`config.mk`:
```
export PLATFORM = ihp-sg13g2
export DESIGN_NAME = gry_cnt_rcvr
export DESIGN_NICKNAME = d
export VERILOG_FILES = /design/src/rtl/gry_cnt_rcvr.sv
export SDC_FILE = /design/constraint.sdc
export NUM_CORES = 1
export LEC_CHECK = 0
export ABC_AREA = 1
export BUFFER_PORTS_ARGS = -buffer_cell sg13g2_buf_4
export CORE_UTILIZATION = 31
export CTS_BUF_LIST = sg13g2_buf_8 sg13g2_buf_16
export CTS_CLUSTER_SIZE = 7
export DETAILED_ROUTE_END_ITERATION = 8
export PLACE_DENSITY = 0.47
export SETUP_SLACK_MARGIN = 0.4
export SLEW_MARGIN = 20
export SYNTH_ARGS = -nofsm -noshare
export SYNTH_HDL_FRONTEND = slang
export SYNTH_SLANG_ARGS = --single-unit
```
`constraint.sdc`:
```
create_clock -name clk -period 2.7 [get_ports clk]
set_input_delay 0.81 -clock clk [delete_from_list [all_inputs] [get_ports clk]]
set_output_delay 0.81 -clock clk [all_outputs]
set_load 0.05 [all_outputs]
```
`src/rtl/gry_cnt_rcvr.sv`:
```
// gry_cnt_rcvr: synchronizes a foreign-domain gray count, converts it to binary and
// checks every observed change for a legal single +1 gray step.
module gry_cnt_rcvr #(
  parameter int WIDTH       = 8,
  parameter int SYNC_STAGES = 2,
  parameter int EVT_WIDTH   = 8
) (
  input  logic                 clk,
  input  logic                 rst,
  input  logic [WIDTH-1:0]     rst_val,
  input  logic [WIDTH-1:0]     gry_cnt_in,
  input  logic                 clr,
  output logic [WIDTH-1:0]     gry_cnt_sync,
  output logic [WIDTH-1:0]     bin_cnt,
  output logic                 inc_pls,
  output logic                 err_pls,
  output logic                 err_sticky,
  output logic                 locked,
  output logic [EVT_WIDTH-1:0] evt_cnt
);
  localparam int FW = $clog2(SYNC_STAGES);
  localparam logic [FW-1:0] FILL_LAST = FW'(SYNC_STAGES - 1);
  typedef enum logic [1:0] {FILL, TRACK, ERR} state_e;
  function automatic logic [WIDTH-1:0] g2b(input logic [WIDTH-1:0] g);
    logic [WIDTH-1:0] b;
    b[WIDTH-1] = g[WIDTH-1];
    for (int i = WIDTH - 2; i >= 0; i--) b[i] = b[i+1] ^ g[i];
    return b;
  endfunction
  logic [WIDTH-1:0] sync_q [SYNC_STAGES];
  logic [WIDTH-1:0] prev_q, bin_q, bin_d, diff;
  logic [EVT_WIDTH-1:0] evt_q, evt_d;
  logic [FW-1:0] fill_q, fill_d;
  logic inc_q, inc_d, err_q, err_d, sticky_q, sticky_d, chg, legal, bad;
  state_e state_q, state_d;
  always_ff @(posedge clk) begin
    if (rst) begin
      for (int i = 0; i < SYNC_STAGES; i++) sync_q[i] <= rst_val;
    end else begin
      sync_q[0] <= gry_cnt_in;
      for (int i = 1; i < SYNC_STAGES; i++) sync_q[i] <= sync_q[i-1];
    end
  end
  assign gry_cnt_sync = sync_q[SYNC_STAGES-1];
  assign diff  = gry_cnt_sync ^ prev_q;
  assign chg   = |diff;
  assign legal = $onehot(diff) && (g2b(gry_cnt_sync) == g2b(prev_q) + WIDTH'(1));
  assign bad   = chg && !legal;
  assign bin_d = chg ? g2b(gry_cnt_sync) : bin_q;
  // An error always beats clr; clr with a legal step in TRACK restarts the tally at 1.
  always_comb begin
    state_d  = state_q;
    fill_d   = fill_q;
    evt_d    = evt_q;
    sticky_d = sticky_q;
    inc_d    = 1'b0;
    err_d    = 1'b0;
    case (state_q)
      FILL: begin
        fill_d  = fill_q + 1'b1;
        state_d = (fill_q == FILL_LAST) ? TRACK : FILL;
      end
      TRACK: begin
        inc_d    = legal;
        err_d    = bad;
        sticky_d = bad | (sticky_q & ~clr);
        state_d  = bad ? ERR : TRACK;
        evt_d    = clr ? EVT_WIDTH'(legal) : (legal && evt_q != '1) ? evt_q + 1'b1 : evt_q;
      end
      ERR: begin
        err_d    = bad;
        sticky_d = bad | (sticky_q & ~clr);
        state_d  = (clr && !bad) ? TRACK : ERR;
        evt_d    = clr ? '0 : evt_q;
      end
      default: state_d = FILL;
    endcase
  end
  always_ff @(posedge clk) begin
    if (rst) begin
      prev_q   <= rst_val;
      bin_q    <= g2b(rst_val);
      inc_q    <= 1'b0;
      err_q    <= 1'b0;
      sticky_q <= 1'b0;
      evt_q    <= '0;
      fill_q   <= '0;
      state_q  <= FILL;
    end else begin
      prev_q   <= gry_cnt_sync;
      bin_q    <= bin_d;
      inc_q    <= inc_d;
      err_q    <= err_d;
      sticky_q <= sticky_d;
      evt_q    <= evt_d;
      fill_q   <= fill_d;
      state_q  <= state_d;
    end
  end
  assign bin_cnt    = bin_q;
  assign inc_pls    = inc_q;
  assign err_pls    = err_q;
  assign err_sticky = sticky_q;
  assign evt_cnt    = evt_q;
  assign locked     = (state_q == TRACK);
endmodule

```
==> results.yml, run 1 <==
outcome:
  status: "completed"
cells_and_area:
  fillers: 978
  final_util_pct: 40.0
  syn_to_final_growth_pct: 24.3
  finalNetCount: 465
  multi_input_area_mm2: 0.00215
  seq_area_mm2: 0.00225
  diodes: 0
  drive_gt1_share_pct: 16.6
grt:
  grt_max_degree: 9
  grt_use_total_pct: 5.02
  first_global_vias: 2412
  antenna_found_initial: 0
  grt-ovfl-total: 0
  grt_pass1_wl_um: 14500
logic_synthesis:
  yosys_most_used_dff: "dfrbpq_1"
  syn_inst: 349
  synth_top_area_share_pct: 46.6
  synthTopCellsByCount: "nand2_1 (61), inv_1 (55), dfrbpq_1 (46)"
  synthDistinctLibCells: 25
  synth-seq-cells: 46
  yosys_warnings: 1
  syn-cell-area_mm2: 0.00484
  syn_area_per_cell_um2: 13.9
  ys_top_cells_by_area: "dfrbpq_1 (47%), nand2_1 (9.1%), nand3_1 (6.9%)"
  yosysMostFrequentCell: "nand2_1"
  yosys.area.top_type: "dfrbpq_1"
  yosysSeqAreaShare_pct: 46.6
placement:
  pre_cts_ws_ps: 570
  port_buffers: 46
  dp_hpwl_um: 7030
  place.gp.congestion: 0.481
clocking:
  clkLatencyLatePin_ps: 170
  cts_tree: "done"
  clkSlewWorstSetupHoldPaths_ps: 30
  cts_setup_buffers: 0
  cts_buffers: 9
  clock-root-buffer: "buf_8"
  h-tree-depth: 3
  cts_hold_buf: 0
  clock_path_buffers: 2
  clock_sinks: 46
  cts_resized: 0
timing:
  drv_fanout: 0
  fin_tns_setup_ps: 0
  fin_crit_sh_pct: 71.5
  skew_ps: 3.69
  worst_pin_slew_ps: 336
  slew_viol_final: 0
  fmax_mhz: 518
  fin_ws_ps: 770
  setup_viol: 0
  slew_headroom_pct: 86.6
  fin_crit_ps: 1930
  rsz0062_at_grt: "false"
  finalHoldViolations: 0
pwr:
  p_leak_nw: 591
  power_density_mw_per_mm2: 359
  vdd_ir_drop_max_v: 0.00372
floorplanning:
  core-area_mm2: 0.0150
  tap_cells: 0
  ios: 47
  die_area_mm2: 0.0256
  die_x_um: 160
  die_h_um: 160
  fp-row-count: 32
  start_util_pct: 32.2
drt:
  wl_metal2_um: 4480
  finalWirelength_um: 8640
  drc: 0
  vias_per_cell: 4.91
  ant_nets: 0
  wl_metal3_um: 4150
  drtIter0Drc: 88
  first_pass_iters: 4
  dr_wl_metal4_um: 8
  wire_per_inst_um: 19.4
  num_vias: 2188
setup_path:
  cp.arrival_ps: 1990
  crit_required_ps: 2760
  start_kind: "input pin"
  r2r_cells: 19
  worstPathMaxFanout: 3
  end_kind: "register"
  crit_type: "in2reg"
worst_hold_path:
  hold_class: "reg2reg"
  hold_depth: 2
job:
  maxCapViolations: 0
-- cells by family after synthesis --
group	after synthesis	synth area share [%]
AO/OA/AOI/OAI	42	8.21
XOR/XNOR	26	7.80
multiplexers	1	0.375
other	1	0.150
AND/OR/NAND/NOR	161	28.0
flip-flops	46	46.6
buffers and inverters	72	8.88
-- cell type report --
| cell class | instances | share of cell area, % |
|---|---|---|
| Tie cell | 46 | 5.55 |
| Sequential cell | 46 | 37.5 |
| Timing Repair Buffer | 56 | 12.3 |
| Clock inverter | 2 | 0.181 |
| Multi-Input combinational cell | 230 | 35.7 |
| Inverter | 57 | 5.22 |
| Clock buffer | 9 | 3.53 |
-- cell usage in the layout, fill, tap and decap left out --
cell type / synthesis / final
nand2_1: 61 / 61
inv_1: 55 / 57
dfrbpq_1: 46 / 46
tiehi: 1 / 46
buf_4: 1 / 46
nand3_1: 37 / 37
o21ai_1: 32 / 32
nor2_1: 21 / 21
xnor2_1: 21 / 21
nand2_2: 16 / 16
nor2b_1: 13 / 13
buf_1: 14 / 10
buf_8: 0 / 9
a21oi_1: 6 / 6
xor2_1: 5 / 5
nand2b_1: 5 / 5
nand4_1: 3 / 3
inv_2: 2 / 2
and3_1: 2 / 2
a221oi_1: 2 / 2
a22oi_1: 1 / 1
nor2_2: 1 / 1
a21o_1: 1 / 1
mux2_1: 1 / 1
nor4_1: 1 / 1
nor3_1: 1 / 1
-- state kept, by name, indices dropped and copies added (netlist names) --
name,count
prev_q,8
evt_cnt,8
fill_q,1
state_q,2
inc_pls,1
bin_cnt,8
err_sticky,1
sync_q,16
err_pls,1
-- report_power, final --
group | total, mW | switching (mW) | internal, mW
Sequential | 1.11 | 0.0463 | 1.06
Combinational | 0.626 | 0.374 | 0.251
Clock | 0.426 | 0.178 | 0.247
-- worst max-delay path: stages --
cell,delay [ps]
buf_4,70
xnor2_1,110
xor2_1,170
xor2_1,160
xnor2_1,130
xnor2_1,100
nand2b_1,100
a22oi_1,130
a21oi_1,100
o21ai_1,60
o21ai_1,50
-- through the flow --
step | power (mW) | hold WS [ps] | instances | instance area (um2)
finish | 2.16 | 271 | 446 | 6010
CTS | 2.19 | 276 | 446 | 6010
global placement | 1.75 | 262 | 435 | 5790
floorplan | 1.56 | 259 | 394 | 5170
global route | 2.29 | 297 | 446 | 6010
detailed placement | 1.75 | 267 | 435 | 5790
-- path summary, 6_finish.rpt --
check	startpoint	end	slack, ps
max	rst_val[6]	bin_cnt[0]	770
min	sync_q[0][1]	sync_q[0][9]	270
max reg2reg	sync_q[0][15]	evt_cnt[5]	920
min reg2reg	sync_q[0][1]	sync_q[0][9]	270
-- metal layers --
layer	share of wire [%]	track usage [%]	up-vias
Metal4	0.093	0	0
Metal5	0	0	-
Metal2	52	11.7	911
Metal1	-	-	1273
Metal3	48	8.68	4
Note: power is estimated with default switching activity, not from simulation.
==> run 2: changes to the inputs <==
==> constraint.sdc (replaced) <==
create_clock -name clk -period 1.9 [get_ports clk]
set_input_delay 0.57 -clock clk [delete_from_list [all_inputs] [get_ports clk]]
set_output_delay 0.57 -clock clk [all_outputs]
set_load 0.05 [all_outputs]
==> run 2 against run 1 <==
Net effect:
- clock power is 47% higher
- via count increased by 4.7%
- final area grew 4.1%
- routed wire length rose by 6.8%
==> results.yml, run 2 (synthesis gave the netlist of run 1 again) <==
cells_and_area:
  finalNetCount: 481
  diodes: 0
  drive_gt1_share_pct: 20.1
  final_util_pct: 41.7
  seq_area_mm2: 0.00227
  syn_to_final_growth_pct: 29.4
  layout_common_cells: "inv_1 (61), nand2_1 (55), tiehi (46), buf_4 (46), dfrbpq_1 (39)"
  layout_commonest_cell: "inv_1"
  regMostFlops: "sync_q"
  fillers: 975
  instances_no_fill: 467
  multi_input_area_mm2: 0.00218
  largest_reg_flops: 16
timing:
  setup_viol: 0
  finalHoldViolations: 0
  fin_crit_ps: 1720
  slew_headroom_pct: 86.6
  rsz0062_at_grt: "true"
  drv_fanout: 0
  worst_pin_slew_ps: 335
  fin_crit_sh_pct: 90.3
  skew_ps: 3.69
  slew_viol_final: 0
  fin_tns_setup_ps: 0
  fin_ws_ps: 185
  fmax_mhz: 583
floorplanning:
  die_x_um: 160
  core-area_mm2: 0.0150
  fp-row-count: 32
  tap_cells: 0
  die_h_um: 160
  die_area_mm2: 0.0256
  start_util_pct: 32.2
  ios: 47
placement:
  dpl.cell_count: 437
  pre_cts_ws_ps: 29.0
  dp_hpwl_um: 7240
  port_buffers: 46
  place.gp.congestion: 0.488
pwr:
  combPwrFrac_pct: 29.6
  vdd_ir_drop_max_v: 0.0115
  total_power_mw: 3.13
  p_clk_share_pct: 20.0
  p_leak_nw: 577
  power_switching_mw: 0.881
  switching_share_pct: 28.1
  p_seq_share_pct: 50.4
  p_int_mw: 2.25
  power_density_mw_per_mm2: 500
setup_path:
  crit_type: "in2reg"
  worstPathMaxFanout: 3
  crit_required_ps: 1960
  end_kind: "register"
  start_kind: "input pin"
  cp.arrival_ps: 1770
clocking:
  clock_sinks: 46
  cts_tree: "done"
  cts_buffers: 9
  clock_path_buffers: 2
  h-tree-depth: 3
  clock-root-buffer: "buf_8"
  cts_hold_buf: 0
  clkLatencyLatePin_ps: 170
  clkSlewWorstSetupHoldPaths_ps: 30
drt:
  drtIter0Drc: 86
  ant_nets: 0
  first_pass_iters: 4
  drc: 0
  vias_per_cell: 4.91
  num_vias: 2291
  finalWirelength_um: 9230
  wire_per_inst_um: 19.8
grt:
  grt_max_degree: 9
  antenna_found_initial: 0
  grt-ovfl-total: 0
  grt_pass1_wl_um: 14800
  first_global_vias: 2422
  grt_use_total_pct: 5.15
worst_hold_path:
  hold_class: "reg2reg"
outcome:
  status: "completed"
job:
  maxCapViolations: 0
[run 2: cell count changes in the layout (fill, tap and decap cells not counted), sizes merged]
| cell | change |
|---|---|
| buf | +16 |
| inv | +5 |
[run 2: per-layer routing]
metal / GRT usage, % / vias up / wire length (um)
Metal3: 8.72 / 20 / 4280
Metal5: 0 / - / 24
Metal4: 0 / 5 / 52
Metal2: 12.3 / 955 / 4870
Metal1: - / 1311 / -
[run 2: critical path, stage by stage]
cell	delay, ps
buf_16	60
xnor2_1	120
xor2_1	160
xor2_1	150
xnor2_1	120
xnor2_1	120
nand2b_1	110
a22oi_1	150
a21oi_1	100
o21ai_1	60
o21ai_1	50
[run 2: area by class of cell]
| type | instances | share of cell area [%] |
|---|---|---|
| clock buffers | 9 | 3.39 |
| clock inverters | 7 | 0.608 |
| inverters | 57 | 5.04 |
| multi-input cells | 230 | 34.8 |
| flip-flops and latches | 46 | 36.2 |
| tie cells | 46 | 5.33 |
| repair buffers | 72 | 14.6 |
[run 2: power by group through the flow]
| stage | Combinational, mW | Sequential [mW] | Clock [mW] |
|---|---|---|---|
| after floorplan | 0.495 | 1.73 | 0 |
| after global placement | 0.900 | 1.59 | 0 |
| after detailed placement | 0.906 | 1.59 | 0 |
| after CTS | 0.919 | 1.58 | 0.649 |
| after global routing | 1.03 | 1.59 | 0.685 |
| final | 0.928 | 1.58 | 0.625 |
[run 2: repair_timing]
item                                    CTS  global route
gates cloned                              0             0
resized for setup                         6            12
endpoints found under the setup margin   15            20
pin swaps                                 9             8
setup buffers                             9             5
hold endpoints to repair                  0             0
[run 2: path summary, 6_finish.rpt]
check | slack [ps] | startpoint | cells after the start | endpoint
worst min register to register | 270 | sync_q[0][0] | 2 | sync_q[0][8]
worst max-delay path | 180 | rst_val[6] | 11 | bin_cnt[0]
worst min-delay path | 270 | sync_q[0][0] | 2 | sync_q[0][8]
worst max register to register | 190 | prev_q[7] | 14 | evt_cnt[0]
[run 2: stage by stage]
stage	area (um2)	hold WS, ps
3_5_place_dp	5820	262
2_1_floorplan	5170	259
3_3_place_gp	5820	261
4_1_cts	6150	271
6_report	6260	271
5_1_grt	6260	284
==> run 3: changes to the inputs <==
--- a/config.mk
+++ b/config.mk
@@ -7,11 +7,11 @@
 export LEC_CHECK = 0
 export ABC_AREA = 1
 export BUFFER_PORTS_ARGS = -buffer_cell sg13g2_buf_4
-export CORE_UTILIZATION = 31
+export CORE_UTILIZATION = 48
 export CTS_BUF_LIST = sg13g2_buf_8 sg13g2_buf_16
 export CTS_CLUSTER_SIZE = 7
 export DETAILED_ROUTE_END_ITERATION = 8
-export PLACE_DENSITY = 0.47
+export PLACE_DENSITY = 0.68
 export SETUP_SLACK_MARGIN = 0.4
 export SLEW_MARGIN = 20
 export SYNTH_ARGS = -nofsm -noshare
==> run 3 against run 2 <==
Net effect:
- routed wire length down 2.0%
- first-iteration DRC count grew 45%
- highest routed layer is now Metal4
- critical path type unchanged
- critical endpoint is now bin_cnt[1]
- hold slack got worse by 0.67 ps
- die area shrank 28%
- critical path depth unchanged
==> results.yml, run 3 (synthesis gave the netlist of run 1 again) <==
drt:
  wire_per_inst_um: 18.9
  drtIter0Drc: 125
  vias_per_cell: 4.96
  num_vias: 2371
  finalWirelength_um: 9040
  first_pass_iters: 4
  ant_nets: 0
  drc: 0
setup_path:
  worstPathMaxFanout: 3
  crit_required_ps: 1940
  cp.arrival_ps: 1800
  crit_start: "rst_val[6]"
  crit_path_max_incr_delay_ps: 170
  crit_path_end: "bin_cnt[1]"
  slowest_stage: "xor2_1"
  path_buf_inv: 2
  cpLargestDelayFamily: "XOR/XNOR gates"
  start_kind: "input pin"
  critical_path_depth: 11
  r2r_cells: 17
  r2r_slack_ps: 200
  r2r-end: "state_q[1]"
  crit_path_frequent_cell: "xnor2_1"
  cp_cell_sequence: "buf_16, xnor2_1, xor2_1, xor2_1, xnor2_1, xnor2_1, nand2b_1, a22oi_1, buf_1, nor3_2, a21oi_1"
  end_kind: "register"
  crit_type: "in2reg"
  r2r-start: "prev_q[6]"
timing:
  skew_ps: 3.16
  fin_ws_ps: 148
  drv_fanout: 0
  rsz0062_at_grt: "true"
  fin_crit_sh_pct: 92.2
  slew_headroom_pct: 88.0
  setup_viol: 0
  fin_crit_ps: 1750
  finalHoldViolations: 0
  slew_viol_final: 0
  worst_pin_slew_ps: 302
  fmax_mhz: 571
grt:
  grt_max_degree: 9
  antenna_found_initial: 0
  grt_use_total_pct: 7.26
  grt_pass1_wl_um: 14600
  first_global_vias: 2457
  grt-ovfl-total: 0
pwr:
  power_switching_mw: 0.890
  p_int_mw: 2.26
  p_leak_nw: 250
  combPwrFrac_pct: 30.2
  p_seq_share_pct: 50.2
  vdd_ir_drop_max_v: 0.00508
  p_clk_share_pct: 19.6
  switching_share_pct: 28.2
  power_density_mw_per_mm2: 494
floorplanning:
  die_x_um: 135
  fp-row-count: 26
  ios: 47
  die_h_um: 135
  core-area_mm2: 0.00981
  start_util_pct: 49.3
  die_area_mm2: 0.0183
  tap_cells: 0
cells_and_area:
  largest_reg_flops: 16
  diodes: 0
  regMostFlops: "sync_q"
  finalNetCount: 492
  syn_to_final_growth_pct: 32.0
  drive_gt1_share_pct: 21.1
  layout_common_cells: "inv_1 (61), nand2_1 (53), tiehi (46), buf_4 (46), dfrbpq_1 (38)"
  layout_commonest_cell: "inv_1"
  multi_input_area_mm2: 0.00221
  fillers: 535
  final_util_pct: 65.1
  seq_area_mm2: 0.00227
clocking:
  h-tree-depth: 3
  cts_buffers: 9
  cts_tree: "done"
  clock-root-buffer: "buf_8"
  clock_sinks: 46
  clkLatencyLatePin_ps: 170
  cts_hold_buf: 0
  clkSlewWorstSetupHoldPaths_ps: 30
  clock_path_buffers: 2
outcome:
  status: "completed"
worst_hold_path:
  hold_class: "reg2reg"
placement:
  dp_hpwl_um: 6980
  place.gp.congestion: 0.493
  port_buffers: 46
  pre_cts_ws_ps: 11.3
job:
  maxCapViolations: 0
-- run 3: worst min-delay path by stage --
stage	from	to	slack [ps]	cells after the start
after detailed placement	sync_q[0][1]	sync_q[0][9]	260	2
after global routing	sync_q[0][3]	sync_q[0][11]	280	2
after global placement	sync_q[0][2]	sync_q[0][10]	260	2
after CTS	sync_q[0][1]	sync_q[0][9]	270	2
final	sync_q[0][1]	sync_q[0][9]	270	2
after floorplan	sync_q[0][2]	sync_q[0][10]	260	2
-- run 3: cell type report --
type                            count  area share, %
Clock inverter                      7          0.596
Sequential cell                    46           35.5
Clock buffer                        9           3.32
Multi-Input combinational cell    230           34.6
Timing Repair Buffer               83           15.8
Inverter                           57           4.94
Tie cell                           46           5.22
-- run 3: power by group through the flow --
stage          sequential [mW]  combinational (mW)  clock [mW]
2_1_floorplan             1.73               0.495           0
3_3_place_gp              1.59               0.883           0
3_5_place_dp              1.59               0.901           0
4_1_cts                   1.58               0.939       0.635
5_1_grt                   1.60                1.05       0.685
6_report                  1.58               0.953       0.619
-- run 3: what timing repair did --
item | in CTS | in global routing
setup buffers | 20 | 6
endpoints found under the setup margin | 15 | 18
resized for setup | 16 | 11
pin swaps | 13 | 5
-- run 3: layer usage --
metal,vias up,track usage [%],routed length (um)
Metal4,0,0,245
Metal3,45,11.5,4050
Metal1,1336,-,-
Metal5,-,0,0
Metal2,990,18.4,4750
-- run 3: per-stage QoR --
| stage | hold WS, ps | area, um2 | TNS [ps] | power, mW | instances |
|---|---|---|---|---|---|
| floorplan | 259 | 5170 | 0 | 2.22 | 394 |
| global placement | 261 | 5810 | 0 | 2.47 | 436 |
| detailed placement | 263 | 5810 | 0 | 2.49 | 436 |
| CTS | 272 | 6290 | 0 | 3.16 | 472 |
| global route | 283 | 6390 | -19.1 | 3.33 | 478 |
| finish | 270 | 6390 | 0 | 3.15 | 478 |
-- run 3: worst min-delay path: stages, from the launching register on --
cell and delay (ps):
dfrbpq_1 160, inv_1 30, o21ai_1 40
